--- config.mk ---
export PLATFORM = ihp-sg13g2
export DESIGN_NAME = bcp_clause_driver
export DESIGN_NICKNAME = d
export VERILOG_FILES = /design/src/rtl/bcp_clause_driver.sv
export SDC_FILE = /design/constraint.sdc
export NUM_CORES = 1
export LEC_CHECK = 0
export ABC_AREA = 1
export BUFFER_PORTS_ARGS = -buffer_cell sg13g2_buf_4
export CORE_ASPECT_RATIO = 0.8
export CORE_MARGIN = 24
export CORE_UTILIZATION = 50
export DETAILED_ROUTE_END_ITERATION = 10
export PLACE_DENSITY = 0.71
export SLEW_MARGIN = 20
export SYNTH_ARGS = -nofsm -noshare
export SYNTH_HDL_FRONTEND = slang
export SYNTH_SLANG_ARGS = --single-unit
--- constraint.sdc ---
create_clock -name clock -period 3.1 [get_ports clock]
set_input_delay 0.465 -clock clock [delete_from_list [all_inputs] [get_ports clock]]
set_output_delay 0.465 -clock clock [all_outputs]
set_load 0.005 [all_outputs]
--- src/rtl/bcp_clause_driver.sv ---
// bcp_clause_driver: clause-store sequencer that feeds bcp_checker1 one clause at a time until fixpoint or conflict.
// Optional checker-handshake watchdog: define BCP_WATCHDOG_EN (adds the wd_err output).
module bcp_clause_driver #(
  parameter int VAR_NUM    = 8,
  parameter int CLAUSE_NUM = 16,
  parameter int CIDX_W     = 4
) (
  input  logic                clock,
  input  logic                reset,
  input  logic                start,
  input  logic [VAR_NUM-1:0]  init_assignment,
  input  logic [VAR_NUM-1:0]  init_free,
  input  logic                cl_wr_en,
  input  logic [CIDX_W-1:0]   cl_wr_addr,
  input  logic [VAR_NUM-1:0]  cl_wr_type,
  input  logic [VAR_NUM-1:0]  cl_wr_mask,
  output logic                chk_reset,
  output logic                chk_en,
  output logic [VAR_NUM-1:0]  chk_free,
  output logic [VAR_NUM-1:0]  chk_assignment,
  output logic [VAR_NUM-1:0]  chk_clause_type,
  output logic [VAR_NUM-1:0]  chk_clause_mask,
  output logic [VAR_NUM-1:0]  chk_clause_size,
  output logic [VAR_NUM-1:0]  chk_counter,
  input  logic                chk_unit_exist,
  input  logic [VAR_NUM-1:0]  chk_implication,
  input  logic                chk_bcp_finish,
  output logic [VAR_NUM-1:0]  assignment_out,
  output logic [VAR_NUM-1:0]  free_out,
  output logic                busy,
  output logic                done,
  output logic                conflict,
  output logic [7:0]          impl_count
`ifdef BCP_WATCHDOG_EN
  ,
  output logic                wd_err
`endif
);

  // state | meaning
  // IDLE  | waiting for start, clause store writable
  // PREP  | evaluate entry idx, latch checker operands
  // ISSUE | checker reset visible, enable pulse next
  // WAIT  | operands held until chk_bcp_finish
  // APPLY | write the lowest implied variable back
  // NEXT  | advance idx, or start a new pass if anything changed
  // FIN   | done pulse
  typedef enum logic [2:0] {IDLE, PREP, ISSUE, WAIT, APPLY, NEXT, FIN} state_t;

  localparam logic [CIDX_W-1:0] LAST_IDX = CIDX_W'(CLAUSE_NUM - 1);

  function automatic logic [VAR_NUM-1:0] popcount(input logic [VAR_NUM-1:0] v);
    logic [VAR_NUM-1:0] c;
    c = '0;
    for (int i = 0; i < VAR_NUM; i++) c = c + VAR_NUM'(v[i]);
    return c;
  endfunction

  state_t                state_q, state_d;
  logic [CIDX_W-1:0]     idx_q, idx_d;
  logic [CLAUSE_NUM-1:0] valid_q, valid_d;
  logic [VAR_NUM-1:0]    work_asgn_q, work_asgn_d;
  logic [VAR_NUM-1:0]    work_free_q, work_free_d;
  logic                  changed_q, changed_d;
  logic [7:0]            impl_count_q, impl_count_d;
  logic                  conflict_q, conflict_d;
  logic                  busy_q, busy_d;
  logic                  done_q, done_d;
  logic                  chk_reset_q, chk_reset_d;
  logic                  chk_en_q, chk_en_d;
  logic [VAR_NUM-1:0]    op_free_q, op_free_d;
  logic [VAR_NUM-1:0]    op_asgn_q, op_asgn_d;
  logic [VAR_NUM-1:0]    op_type_q, op_type_d;
  logic [VAR_NUM-1:0]    op_mask_q, op_mask_d;
  logic [VAR_NUM-1:0]    op_size_q, op_size_d;
  logic [VAR_NUM-1:0]    op_cnt_q, op_cnt_d;
`ifdef BCP_WATCHDOG_EN
  logic [3:0]            wd_cnt_q, wd_cnt_d;
  logic                  wd_err_q, wd_err_d;
`endif

  logic [VAR_NUM-1:0]    type_mem [CLAUSE_NUM];
  logic [VAR_NUM-1:0]    mask_mem [CLAUSE_NUM];

  logic                  wr_ok;
  logic [VAR_NUM-1:0]    ent_mask, ent_type, ent_fals, ent_size, ent_cnt, impl_lsb;

  assign wr_ok    = cl_wr_en && (state_q == IDLE);
  assign ent_mask = mask_mem[idx_q];
  assign ent_type = type_mem[idx_q];
  assign ent_fals = ent_mask & ~work_free_q & (work_asgn_q ^ ent_type);
  assign ent_size = popcount(ent_mask);
  assign ent_cnt  = popcount(ent_fals);
  // two's-complement trick isolates the lowest set bit of a multi-hot implication
  assign impl_lsb = chk_implication & (~chk_implication + VAR_NUM'(1));

  // Store payload is not reset; only the valid bits are.
  always_ff @(posedge clock) begin
    if (wr_ok) begin
      type_mem[cl_wr_addr] <= cl_wr_type;
      mask_mem[cl_wr_addr] <= cl_wr_mask;
    end
  end

  always_comb begin
    state_d      = state_q;
    idx_d        = idx_q;
    valid_d      = valid_q;
    work_asgn_d  = work_asgn_q;
    work_free_d  = work_free_q;
    changed_d    = changed_q;
    impl_count_d = impl_count_q;
    conflict_d   = conflict_q;
    busy_d       = busy_q;
    done_d       = 1'b0;
    chk_reset_d  = 1'b0;
    chk_en_d     = 1'b0;
    op_free_d    = op_free_q;
    op_asgn_d    = op_asgn_q;
    op_type_d    = op_type_q;
    op_mask_d    = op_mask_q;
    op_size_d    = op_size_q;
    op_cnt_d     = op_cnt_q;
`ifdef BCP_WATCHDOG_EN
    wd_cnt_d     = wd_cnt_q;
    wd_err_d     = wd_err_q;
`endif
    if (wr_ok) valid_d[cl_wr_addr] = 1'b1;

    case (state_q)
      IDLE: begin
        if (start) begin
          work_asgn_d  = init_assignment;
          work_free_d  = init_free;
          idx_d        = '0;
          changed_d    = 1'b0;
          impl_count_d = 8'd0;
          conflict_d   = 1'b0;
          busy_d       = 1'b1;
`ifdef BCP_WATCHDOG_EN
          wd_err_d     = 1'b0;
`endif
          state_d      = PREP;
        end
      end
      PREP: begin
        if (!valid_q[idx_q] || (ent_mask == '0)) begin
          state_d = NEXT;
        end else if (ent_cnt == ent_size) begin
          conflict_d = 1'b1;
          state_d    = FIN;
        end else begin
          op_free_d   = work_free_q;
          op_asgn_d   = work_asgn_q;
          op_type_d   = ent_type;
          op_mask_d   = ent_mask;
          op_size_d   = ent_size;
          op_cnt_d    = ent_cnt;
          chk_reset_d = 1'b1;
          state_d     = ISSUE;
        end
      end
      ISSUE: begin
        chk_en_d = 1'b1;
`ifdef BCP_WATCHDOG_EN
        wd_cnt_d = 4'd15;
`endif
        state_d  = WAIT;
      end
      WAIT: begin
        if (chk_bcp_finish) begin
          state_d = APPLY;
        end
`ifdef BCP_WATCHDOG_EN
        else if (wd_cnt_q == 4'd0) begin
          conflict_d = 1'b1;
          wd_err_d   = 1'b1;
          state_d    = FIN;
        end else begin
          wd_cnt_d = wd_cnt_q - 4'd1;
        end
`endif
      end
      APPLY: begin
        if (chk_unit_exist && ((impl_lsb & work_free_q) != '0)) begin
          work_asgn_d  = (work_asgn_q & ~impl_lsb) | (op_type_q & impl_lsb);
          work_free_d  = work_free_q & ~impl_lsb;
          changed_d    = 1'b1;
          impl_count_d = (impl_count_q == 8'd255) ? 8'd255 : impl_count_q + 8'd1;
        end
        state_d = NEXT;
      end
      NEXT: begin
        if (idx_q != LAST_IDX) begin
          idx_d   = idx_q + CIDX_W'(1);
          state_d = PREP;
        end else if (changed_q) begin
          changed_d = 1'b0;
          idx_d     = '0;
          state_d   = PREP;
        end else begin
          state_d = FIN;
        end
      end
      FIN: begin
        done_d  = 1'b1;
        busy_d  = 1'b0;
        state_d = IDLE;
      end
      default: state_d = IDLE;
    endcase
  end

  always_ff @(posedge clock or negedge reset) begin
    if (!reset) begin
      state_q      <= IDLE;
      idx_q        <= '0;
      valid_q      <= '0;
      work_asgn_q  <= '0;
      work_free_q  <= '0;
      changed_q    <= 1'b0;
      impl_count_q <= 8'd0;
      conflict_q   <= 1'b0;
      busy_q       <= 1'b0;
      done_q       <= 1'b0;
      chk_reset_q  <= 1'b0;
      chk_en_q     <= 1'b0;
      op_free_q    <= '0;
      op_asgn_q    <= '0;
      op_type_q    <= '0;
      op_mask_q    <= '0;
      op_size_q    <= '0;
      op_cnt_q     <= '0;
`ifdef BCP_WATCHDOG_EN
      wd_cnt_q     <= 4'd0;
      wd_err_q     <= 1'b0;
`endif
    end else begin
      state_q      <= state_d;
      idx_q        <= idx_d;
      valid_q      <= valid_d;
      work_asgn_q  <= work_asgn_d;
      work_free_q  <= work_free_d;
      changed_q    <= changed_d;
      impl_count_q <= impl_count_d;
      conflict_q   <= conflict_d;
      busy_q       <= busy_d;
      done_q       <= done_d;
      chk_reset_q  <= chk_reset_d;
      chk_en_q     <= chk_en_d;
      op_free_q    <= op_free_d;
      op_asgn_q    <= op_asgn_d;
      op_type_q    <= op_type_d;
      op_mask_q    <= op_mask_d;
      op_size_q    <= op_size_d;
      op_cnt_q     <= op_cnt_d;
`ifdef BCP_WATCHDOG_EN
      wd_cnt_q     <= wd_cnt_d;
      wd_err_q     <= wd_err_d;
`endif
    end
  end

  assign chk_reset       = chk_reset_q;
  assign chk_en          = chk_en_q;
  assign chk_free        = op_free_q;
  assign chk_assignment  = op_asgn_q;
  assign chk_clause_type = op_type_q;
  assign chk_clause_mask = op_mask_q;
  assign chk_clause_size = op_size_q;
  assign chk_counter     = op_cnt_q;
  assign assignment_out  = work_asgn_q;
  assign free_out        = work_free_q;
  assign busy            = busy_q;
  assign done            = done_q;
  assign conflict        = conflict_q;
  assign impl_count      = impl_count_q;
`ifdef BCP_WATCHDOG_EN
  assign wd_err          = wd_err_q;
`endif

endmodule

Yosys cells after proc, flatten, opt, wreduce, memory -nomap -nowiden

Memories as Yosys holds them, arrays and structs flattened.
Index checks and enable logic that the tools add are counted.

Flip-flop bits (word level): 101
Bits of input ports: 50
RAM bits: 256
Memories: 2
Output and inout bits: 77

Memory list:

| memory   | depth | width | read ports | clocked after memory_dff | write ports | RTL line | RTL |
|---|---|---|---|---|---|---|---|
| mask_mem | 16    | 8     | 1          | 0                        | 1           | 83       | `logic [VAR_NUM-1:0] mask_mem [CLAUSE_NUM];` |
| type_mem | 16    | 8     | 1          | 0                        | 1           | 82       | `logic [VAR_NUM-1:0] type_mem [CLAUSE_NUM];` |

$lt $le $gt $ge: 3
Mux-type cells: 41
Equal/unequal tests: 16
Bitwise gates (word level): 15
Reduce and logical (&&, ||, !) cells: 20
Add/subtract/negate cells: 17

Operators with widths:

| operator                                                             | count |
|---|---|
| 8-bit bitwise AND                                                    | 7 |
| 8-bit two-way mux                                                    | 7 |
| 8-bit case mux with 2 select lines                                   | 3 |
| 8-bit NOT                                                            | 3 |
| 3-bit two-way mux                                                    | 6 |
| 3-bit case mux with 6 select lines                                   | 1 |
| 7-bit by 1-bit adder with 8-bit output                               | 2 |
| 8-bit by 1-bit adder with 8-bit output, second input constant        | 2 |
| 16-bit bitwise OR                                                    | 1 |
| 1-bit two-way mux                                                    | 15 |
| 6-bit by 1-bit adder with 7-bit output                               | 2 |
| 5-bit by 1-bit adder with 6-bit output                               | 2 |
| 4-bit two-way mux                                                    | 3 |
| 2-bit inequality test, second input constant                         | 6 |
| 4-bit by 1-bit adder with 5-bit output                               | 2 |
| 4-bit by 5-bit < comparator with 1-bit output, second input constant | 2 |
| 3-bit equality test, second input constant                           | 3 |
| 3-bit AND reduction                                                  | 3 |
| 3-bit by 1-bit adder with 4-bit output                               | 2 |
| 8-bit equality test                                                  | 1 |
| 8-bit equality test, second input constant                           | 1 |
| 8-bit zero test                                                      | 1 |
| 8-bit bitwise OR                                                     | 1 |
| 4-bit case mux with 2 select lines                                   | 1 |
| 23 further kinds                                                     | 35 |

Logic depth before layout (Yosys ltp)

Gate-level depths: netlist of run 1.

Depth in word-level cells: 14
Mapped depth: 33
Mapped depth without buffers: 30

Worst setup path after synthesis of run 1

No wires, ideal clock.

Path type: reg-to-reg
Start: register idx_q[1]
End: register op_mask_q[6] (netlist: chk_clause_mask[6])
Buffers on the path: 9
Arrival time: 2333 ps
Period minus slack after synthesis: 2452 ps
Cell stages (with the launch flop): 26
Slack: 648 ps
Cell sequence: dfrbpq_1 -> buf_16 -> inv_8 -> nor2_2 -> buf_8 -> buf_8 -> buf_4 -> buf_4 -> buf_2 -> buf_2 -> a21oi_1 -> nand3_1 -> a21oi_1 -> a221oi_1 -> buf_1 -> nand4_1 -> nor2_2 -> nand3_1 -> nand2_1 -> nand2_1 -> nor2_2 -> nand2_2 -> nand2_2 -> buf_8 -> nand2_2 -> nand2_1

Cells in the longest elaborated chain, start to end: 13
Elaborated cells between the ends (all ways): 28
Those cells by class: 14 x add/sub; 1 x eq/ne; 2 x mux; 5 x bitwise; 4 x reduce/logical; 2 x memory

RTL lines:

| item                                                   | RTL line | RTL |
|---|---|---|
| start, declared                                        | 60       | `logic [CIDX_W-1:0] idx_q, idx_d;` |
| start signal, assigned                                 | 240      | `idx_q <= idx_d;` |
| memory read 16 x 8 bit, on equally long branches       | n/a      |  |
| 8-bit bitwise AND or 8-bit bitwise XOR (tied branches) | 91       | `assign ent_fals = ent_mask & ~work_free_q & (work_asgn_q ^ ent_type);` |
| 8-bit bitwise AND                                      | 91       |  |
| 1-bit by 1-bit adder with 2-bit output                 | 55       | `for (int i = 0; i < VAR_NUM; i++) c = c + VAR_NUM'(v[i]);` |
| 2-bit by 1-bit adder with 3-bit output                 | 55       |  |
| 3-bit by 1-bit adder with 4-bit output                 | 55       |  |
| 4-bit by 1-bit adder with 5-bit output                 | 55       |  |
| 5-bit by 1-bit adder with 6-bit output                 | 55       |  |
| 6-bit by 1-bit adder with 7-bit output                 | 55       |  |
| 7-bit by 1-bit adder with 8-bit output                 | 55       |  |
| 8-bit equality test                                    | 149      | `end else if (ent_cnt == ent_size) begin` |
| 1-bit NOT (no source line)                             | n/a      |  |
| 3-bit AND reduction (no source line)                   | n/a      |  |
| end signal, assigned                                   | 254      | `op_mask_q <= op_mask_d;` |
| end, declared                                          | 74       | `logic [VAR_NUM-1:0] op_mask_q, op_mask_d;` |

Parallel ways exist; a longest one is shown, timed or not. The select of a mux whose other input is x is not followed.
A chain may end at the register's enable or synchronous reset.

Worst setup path in the final report of run 1

Start: register idx_q[0]
End: register op_free_q[7] (netlist: chk_free[7])

Cells in the longest elaborated chain, start to end: 13
Elaborated cells between the ends (all ways): 28
Those cells by class: 14 x add/sub; 1 x eq/ne; 2 x mux; 5 x bitwise; 4 x reduce/logical; 2 x memory

RTL lines:

| item                                                   | RTL line | RTL |
|---|---|---|
| memory read 16 x 8 bit, on equally long branches       | n/a      |  |
| 8-bit bitwise AND or 8-bit bitwise XOR (tied branches) | 91       |  |
| 8-bit bitwise AND                                      | 91       |  |
| 1-bit by 1-bit adder with 2-bit output                 | 55       |  |
| 2-bit by 1-bit adder with 3-bit output                 | 55       |  |
| 3-bit by 1-bit adder with 4-bit output                 | 55       |  |
| 4-bit by 1-bit adder with 5-bit output                 | 55       |  |
| 5-bit by 1-bit adder with 6-bit output                 | 55       |  |
| 6-bit by 1-bit adder with 7-bit output                 | 55       |  |
| 7-bit by 1-bit adder with 8-bit output                 | 55       |  |
| 8-bit equality test                                    | 149      |  |
| 1-bit NOT (no source line)                             | n/a      |  |
| 3-bit AND reduction (no source line) (*)               | n/a      |  |
| end signal, assigned                                   | 251      | `op_free_q <= op_free_d;` |
| end, declared                                          | 71       | `logic [VAR_NUM-1:0] op_free_q, op_free_d;` |

Every way passes the cells marked *; elsewhere a longest branch is shown, timed or not. The select of a mux whose other input is x is not followed.

==> impl_metrics.csv, run 1 <==
group,metric,value,unit
cells_and_area,antenna_cells,0,
sta,maxSlewViolCount,0,
critical_path,critPathLaunchType,"flip-flop",
yosys,syn_area,0.0314,sq mm
detailed_routing,wl,73.2,mm
sta,skew,0.00595,ns
placement,dp.cells,2556,
critical_path,path_delay_family,"simple AND/OR/NAND/NOR gates",
cts,path_clk_slew,0.02,ns
critical_path,path_buf_inv,9,
sta,tightest_slew,0.642,ns
power_and_ir_drop,leakage,1.64,uW
sta,slew_headroom,0.744,
cells_and_area,fin_util,0.641,
cells_and_area,fillers,3096,
yosys,postSynthAreaPerCell,15.5,sq um
yosys,synth_warnings,1,
cts,cts_sinks,349,
detailed_routing,wl_metal2,35.5,mm
sta,setup_viol,0,
detailed_routing,drt_iter0_drc,883,
cts,hold_buffers,0,
grt,antenna_found_initial,0,
die,dieArea,0.0894,sq mm
cells_and_area,area_delta_synth_final,25.3,%
sta,hold_violations,0,
die,top_level_ports,127,
sta,finalWorstPathRequiredPeriod,3.09,ns
run_status,status,"complete, no violations",
cells_and_area,final_cells,2641,
hold_path,hold_path_class,"flip-flop to flip-flop",
detailed_routing,wl_metal4,2.62,mm
grt,grt-ovfl-total,0,
die,start_util,0.512,
critical_path,cp_slowest_cell,"dfrbpq_2",
detailed_routing,drc,0,
detailed_routing,wl_metal3,34.9,mm
yosys,ys_types,37,
cts,cts-buffers-inserted,53,
power_and_ir_drop,p_per_area,568,mW/mm^2
critical_path,required,3.25,ns
sta,rsz0062_at_grt,"yes",
detailed_routing,ant_nets,0,
grt,grt_pass1_vias,15700,
cts,cts_tree,"built",
critical_path,critical_path_class,"flip-flop to flip-flop",
die,die_w,328,um
grt,grt_use_total,0.104,
detailed_routing,vias,15700,
power_and_ir_drop,ir_worst_vdd,36.0,mV
detailed_routing,wl_per_cell,27.7,um
cts,cts_root_buffer,"buf_16",
placement,hpwl,56.6,mm
placement,gp_congestion,0.488,
critical_path,crit_fanout,6,
cells_and_area,final_common_cell,"nand2_1",
critical_path,crit_path_max_incr_delay,0.24,ns
sta,whs,0.284,ns
sta,min_period_over_period,0.996,
die,core_region_area,0.0615,sq mm
yosys,syn-instance-count,2033,
cts,htree_levels,3,
yosys,yosysSeqAreaShare,0.544,
grt,grt_max_degree,9,
sta,drv_fanout,0,
critical_path,critical_path_arrival,3.24,ns
sta,fmax,324,MHz
cells_and_area,drive_above_1_share,0.141,
yosys,ys_ff_latch,349,
cells_and_area,final_cell_mix,"nand2_1, dfrbpq_1, o21ai_1",
cells_and_area,nets,2688,
grt,grt_first_pass_wirelength,110,mm
placement,dpl_cell_area,0.0359,sq mm
critical_path,cp-end-kind,"flip-flop",
yosys,synth_ff_type,"dfrbpq_1",
placement,io_buffers,118,
die,fp.dieH,272,um
cts,cts_buffer_depth,3,
run,maxCapViolCount,0,
cts,clock_latency,0.28,ns
detailed_routing,vias_per_cell,5.93,
detailed_routing,drtPass1Iterations,5,
cells_and_area,fin_area,0.0394,sq mm
die,rows,58,
critical_path,cp_common_cell,"nand3_1",
die,taps,0,
## Yosys cell counts, drive strengths merged (2+ instances only)
cell	n	area [sq um]
a21o	8	102
nand4	4	43.5
nor3	23	216
a22oi	17	184
xnor2	6	87.1
nor2b	19	180
nor2	73	544
inv	121	695
dfrbpq	349	17100
a21oi	79	722
nor4	2	21.8
o21ai	317	2880
xor2	2	29.0
nand3	212	1920
a221oi	10	145
buf	146	1480
nand2b	102	931
nand3b	4	50.8
nand2	534	4060
## cell type report
class | count | area (sq um) | area share
multi-input combinational | 1415 | 12300 | 0.313
timing repair buffer | 434 | 4750 | 0.120
inverter | 121 | 708 | 0.0180
clock buffer | 58 | 2610 | 0.0662
tie | 264 | 1920 | 0.0486
sequential | 349 | 17100 | 0.434
## power by group
part           internal, uW  switching (uW)
Sequential             8670             740
Clock                  2700            1360
Combinational          3970            4940
Total                 15300            7040
## metal layers
metal | global-route usage | vias to the layer above | share of wire
Metal1 | - | 7921 | -
Metal2 | 0.234 | 7305 | 0.48
Metal3 | 0.184 | 430 | 0.48
Metal4 | 0.00164 | 10 | 0.036
Metal5 | 0.00115 | - | 0.0021
## worst reg2reg max path, delay by kind of cell (launching register included)
kind	cells	stage delay, ns
buffers and inverters	9	0.91
DFF	1	0.24
and+or+nand+nor	22	1.76
AOI/OAI and AO/OA	1	0.07
## logic make-up (layout without fill, tap and decap cells)
kind of cell,count (synthesis),in the layout,synth area share
flops,349,349,0.544
xor+xnor,8,8,0.00369
compound gates,431,431,0.128
other cells,2,264,0.000462
simple gates,975,975,0.254
buf+inv,267,613,0.0692
mux,1,1,0.000577
## metrics by stage
step                setup TNS [ns]  setup WS [ns]  total power [uW]
floorplan                        0          0.648             14200
global route                 -7.59         -0.204             23500
CTS                              0        0.00120             21300
global placement           -0.0172       -0.00955             17000
detailed placement           -5.32         -0.168             17200
finish                           0         0.0139             22400
## path summary, 6_finish.rpt
path	from	endpoint	slack, ns	cells after the start
setup / recovery	idx_q[0]	chk_free[7]	0.01	32
hold / removal	chk_counter[3]	chk_counter[3]	0.28	1
setup reg to reg	idx_q[0]	chk_free[7]	0.01	32
hold reg to reg	chk_counter[3]	chk_counter[3]	0.28	1
max in group asynchronous	reset	chk_clause_mask[3]	1.85	5
min in group asynchronous	reset	impl_count[5]	0.42	1
## state kept, by name, summed over array words and instances, names as in the netlist, 3 cells and up
signal           cells
chk_free             8
chk_clause_type      8
impl_count           8
mask_mem           128
idx_q                4
type_mem           128
chk_counter          4
chk_clause_size      4
chk_clause_mask      8
state_q              3
assignment_out       8
free_out             8
chk_assignment       8
valid_q             16
## timing repair
item | 4_1_cts | 5_1_grt
setup buffers | 1 | 26
pin swaps | 1 | 37
setup endpoints to repair | 43 | 44
resized for setup | 13 | 110
(Power assumes the default switching activity.)
==> run 2, diff against run 1 <==
CORE_UTILIZATION = 30   (was 50)
PLACE_DENSITY = 0.47   (was 0.71)
==> impl_metrics.csv, run 2 (synthesis results as in run 1) <==
group,metric,value,unit
run_status,status,"complete, no violations",
power_and_ir_drop,comb_power_share,0.405,
cts,cts_tree,"built",
die,dieArea,0.138,sq mm
die,top_level_ports,127,
sta,slew_headroom,0.652,
hold_path,hold_path_class,"flip-flop to flip-flop",
hold_path,holdPathStages,1,
detailed_routing,wl_metal4,957,um
grt,grt_first_pass_wirelength,117,mm
critical_path,critical_path_class,"flip-flop to flip-flop",
power_and_ir_drop,p_sw_frac,0.317,
die,start_util,0.306,
detailed_routing,wl_metal3,40.2,mm
cts,cts-buffers-inserted,53,
critical_path,cp_common_cell,"nand2_2",
sta,min_period_over_period,0.949,
die,fp.dieH,338,um
sta,whs,0.283,ns
cells_and_area,nets,2708,
power_and_ir_drop,p_per_area,571,mW/mm^2
grt,grt_pass1_vias,15700,
sta,hold_violations,0,
sta,fmax,340,MHz
cells_and_area,antenna_cells,0,
cts,cts_root_buffer,"buf_16",
critical_path,cp-end-kind,"flip-flop",
placement,io_buffers,118,
grt,antenna_found_initial,0,
detailed_routing,drt_iter0_drc,653,
cells_and_area,area_delta_synth_final,26.7,%
detailed_routing,highest_layer,"Metal4",
critical_path,r2r_cells,28,
detailed_routing,vias,15200,
critical_path,cp_slowest_cell,"dfrbpq_2",
detailed_routing,drtPass1Iterations,4,
cells_and_area,drive_above_1_share,0.154,
run,maxCapViolCount,0,
cts,htree_levels,3,
sta,drv_fanout,0,
critical_path,crit_fanout,8,
detailed_routing,vias_per_cell,5.70,
die,rows,75,
detailed_routing,wl_metal2,39.4,mm
cells_and_area,fillers,6529,
critical_path,crit_path_max_incr_delay,0.20,ns
power_and_ir_drop,ir_worst_vdd,36.6,mV
sta,finalWorstPathRequiredPeriod,2.94,ns
placement,gp_congestion,0.457,
grt,grt_max_degree,9,
critical_path,critPathLaunchType,"flip-flop",
cts,path_clk_slew,0.03,ns
cts,hold_buffers,0,
placement,hpwl,63.2,mm
die,taps,0,
sta,tightest_slew,0.874,ns
cts,cts_sinks,349,
detailed_routing,wl_per_cell,30.3,um
sta,rsz0062_at_grt,"yes",
grt,grt-ovfl-total,0,
cells_and_area,final_common_cell,"nand2_1",
detailed_routing,wl,80.6,mm
cells_and_area,final_cell_mix,"nand2_1, dfrbpq_1, o21ai_1",
power_and_ir_drop,switching_power,7200,uW
sta,skew,0.00927,ns
power_and_ir_drop,seqPwrFrac,0.414,
power_and_ir_drop,leakage,4.14,uW
die,core_region_area,0.103,sq mm
power_and_ir_drop,p_int,15500,uW
cells_and_area,fin_util,0.388,
sta,setup_viol,0,
die,die_w,410,um
critical_path,required,3.26,ns
critical_path,critical_path_arrival,3.10,ns
detailed_routing,ant_nets,0,
sta,maxSlewViolCount,0,
cts,cts_buffer_depth,3,
grt,grt_use_total,0.0744,
detailed_routing,drc,0,
cts,clock_latency,0.29,ns
cells_and_area,top_regs,"mask_mem x128, type_mem x128, valid_q x16",
power_and_ir_drop,pwr-share-clk,0.181,
==> run 2: cell types whose count changed in the layout (fill, tap and decap cells not counted), moves of 2 or more <==
cell / change
a21oi_1: -2
a21oi_2: +2
buf_1: -13
buf_2: +22
buf_4: -3
buf_8: +13
inv_1: -5
inv_2: +6
nand2_1: +4
nand2_2: -4
==> run 2: area by class of cell <==
type                    instances  area (sq um)  share of cell area
clock buffers                  58          2610              0.0655
inverters                     121           713              0.0179
multi-input cells            1415         12300               0.310
flip-flops and latches        349         17100               0.429
tie cells                     264          1920              0.0481
repair buffers                454          5160               0.130
==> run 2: final timing paths <==
check	from	endpoint	slack, ns
worst max-delay path	idx_q[0]	chk_free[4]	0.16
worst min-delay path	valid_q[7]	valid_q[7]	0.28
worst max register to register	idx_q[0]	chk_free[4]	0.16
worst min register to register	valid_q[7]	valid_q[7]	0.28
max in group asynchronous	reset	idx_q[3]	1.86
min in group asynchronous	reset	chk_assignment[4]	0.40
==> run 2: worst max-delay path, delay by kind of cell, from the launching register on <==
kind,cells,cell delay (ns)
AND/OR/NAND/NOR,19,1.65
XOR/XNOR,1,0.18
AO/OA/AOI/OAI,2,0.25
flip-flops,1,0.20
buffers and inverters,6,0.52
==> run 2: routing by layer <==
layer,vias up,global-route usage
Metal1,7969,-
Metal4,0,0
Metal2,7014,0.161
Metal3,182,0.138
Metal5,-,0
==> run 2: through the flow <==
step | instance area [sq um] | total power [uW] | cells | worst slack [ns] | TNS [ns]
detailed placement | 36200 | 17500 | 2562 | -0.0253 | -0.0455
finish | 39800 | 22700 | 2661 | 0.159 | 0
global route | 39800 | 24000 | 2661 | -0.0502 | -1.42
floorplan | 33300 | 14200 | 2295 | 0.648 | 0
global placement | 36200 | 17500 | 2562 | 0.00641 | 0
CTS | 38800 | 21700 | 2621 | 0.0302 | 0
==> run 2: what timing repair did <==
action,4_1_cts,5_1_grt
endpoints found under the setup margin,10,43
pin swaps,1,67
gates resized for setup,1,125
setup buffers,1,43
==> run 2: power groups by stage <==
stage	clock network, uW	registers [uW]	logic (uW)
6_report	4110	9420	9210
4_1_cts	4150	9430	8100
2_1_floorplan	0	9160	5070
5_1_grt	4320	9560	10100
3_5_place_dp	0	9470	8060
3_3_place_gp	0	9460	8050
==> run 3, diff against run 2 <==
PLACE_DENSITY = 0.51   (was 0.47)
SKIP_LAST_GASP = 1   (was unset)
clock period = 2.5 ns   (was 3.1 ns; I/O delays follow)
==> impl_metrics.csv, run 3 (synthesis results as in run 1) <==
group,metric,value,unit
critical_path,crit_fanout,8,
placement,io_buffers,118,
critical_path,critPathLaunchType,"flip-flop",
detailed_routing,vias_per_cell,5.52,
die,top_level_ports,127,
cells_and_area,antenna_cells,0,
sta,hold_violations,0,
sta,setup_slack,-0.398,ns
detailed_routing,wl,80.4,mm
detailed_routing,wl_per_cell,28.7,um
cts,cts_buffer_depth,3,
cells_and_area,area_delta_synth_final,32.3,%
detailed_routing,drt_iter0_drc,653,
cts,cts_sinks,349,
placement,dp.cells,2679,
cts,path_clk_slew,0.03,ns
power_and_ir_drop,leakage,4.06,uW
sta,fmax,345,MHz
power_and_ir_drop,switching_power,9170,uW
power_and_ir_drop,seqPwrFrac,0.390,
cts,cts_tree,"built",
cts,hold_buffers,0,
detailed_routing,drc,0,
cells_and_area,top_regs,"mask_mem x128, type_mem x128, valid_q x16",
run_status,status,"complete, but fails checks",
die,fp.dieH,338,um
sta,finalWorstPathRequiredPeriod,2.90,ns
grt,grt_first_pass_wirelength,119,mm
run,maxCapViolCount,0,
die,die_w,410,um
placement,gp_congestion,0.451,
die,rows,75,
critical_path,critical_path_class,"flip-flop to flip-flop",
grt,grt_max_degree,9,
critical_path,cp_common_cell,"nand2_2",
power_and_ir_drop,p_int,20700,uW
cells_and_area,nets,2851,
power_and_ir_drop,finalPower,29800,uW
sta,maxSlewViolCount,0,
die,taps,0,
power_and_ir_drop,p_per_area,717,mW/mm^2
cts,htree_levels,3,
cells_and_area,final_cell_mix,"nand2_1, dfrbpq_1, buf_1",
sta,slew_headroom,0.781,
critical_path,required,2.66,ns
sta,tightest_slew,0.549,ns
critical_path,crit_path_max_incr_delay,0.20,ns
power_and_ir_drop,comb_power_share,0.439,
hold_path,hold_path_class,"input pin to flip-flop",
cells_and_area,drive_above_1_share,0.160,
cts,cts-buffers-inserted,53,
cts,cts_root_buffer,"buf_16",
power_and_ir_drop,ir_worst_vdd,39.0,mV
die,dieArea,0.138,sq mm
grt,grt-ovfl-total,0,
run_status,failed_checks,"setup timing",
cts,clock_latency,0.28,ns
detailed_routing,vias,15500,
critical_path,cp-end-kind,"flip-flop",
power_and_ir_drop,p_sw_frac,0.307,
sta,drv_fanout,0,
sta,min_period_over_period,1.16,
die,core_region_area,0.103,sq mm
critical_path,cp_slowest_cell,"dfrbpq_2",
power_and_ir_drop,pwr-share-clk,0.171,
grt,antenna_found_initial,0,
sta,rsz0062_at_grt,"yes",
die,start_util,0.306,
critical_path,critical_path_arrival,3.06,ns
cells_and_area,final_common_cell,"nand2_1",
grt,grt_use_total,0.0747,
grt,grt_pass1_vias,16300,
sta,setup_viol,43,
detailed_routing,drtPass1Iterations,4,
cells_and_area,final_cells,2804,
sta,skew,0.00576,ns
detailed_routing,ant_nets,0,
placement,hpwl,63.0,mm
## run 3: final timing paths
path	start	endpoint	slack, ns	cells after the start
setup / recovery	idx_q[0]	chk_assignment[2]	-0.40	29
setup reg to reg	idx_q[0]	chk_assignment[2]	-0.40	29
max in group asynchronous	reset	chk_clause_size[3]	1.44	4
hold / removal	init_free[4]	free_out[4]	0.26	3
min in group asynchronous	reset	chk_en	0.44	2
hold reg to reg	valid_q[2]	valid_q[2]	0.28	1
## run 3: area by class of cell
cell class	instances	area [sq um]
repair buffers	597	6840
tie cells	264	1920
clock buffers	58	2610
inverters	121	724
flip-flops and latches	349	17100
multi-input cells	1415	12400
fillers	6431	61000
## run 3: worst max-delay path: cells and delay by family, from the launching register on
| kind | cells | cell delay (ns) |
|---|---|---|
| compound gates | 2 | 0.21 |
| xor+xnor | 1 | 0.12 |
| buf+inv | 5 | 0.53 |
| flops | 1 | 0.20 |
| simple gates | 21 | 1.74 |
## run 3: power groups by stage
| stage | registers (uW) | clock network, uW | logic, uW |
|---|---|---|---|
| after global placement | 11700 | 0 | 10600 |
| after floorplan | 11400 | 0 | 6280 |
| final | 11600 | 5090 | 13100 |
| after global routing | 11800 | 5340 | 14400 |
| after detailed placement | 11700 | 0 | 10600 |
| after CTS | 11700 | 5130 | 12100 |
## run 3: layer usage
layer   wire (um)  GRT usage  up-vias  share of wire
Metal1          -          -     8243              -
Metal3      39300      0.137      182           0.49
Metal2      40000      0.163     7046           0.50
Metal4       1030   0.000336        0          0.013
Metal5          0          0        -              0
## run 3: per-stage QoR
step	setup slack (ns)	cell area, sq um	hold WS [ns]	setup TNS, ns	util
final	-0.398	41600	0.259	-16.07	0.405
after global placement	-0.553	37400	0.276	-22.79	0.365
after CTS	-0.337	40900	0.195	-13.31	0.399
after floorplan	0.0480	33300	0.263	0	-
after global routing	-0.634	41600	0.208	-26.34	0.405
after detailed placement	-0.643	37400	0.277	-25.64	0.365
## run 3: what timing repair did
| action | 4_1_cts | 5_1_grt |
|---|---|---|
| pin swaps | 27 | 34 |
| gates resized for setup | 87 | 74 |
| endpoints found under the setup margin | 45 | 45 |
| setup buffers | 58 | 16 |
| cloned | 0 | 0 |
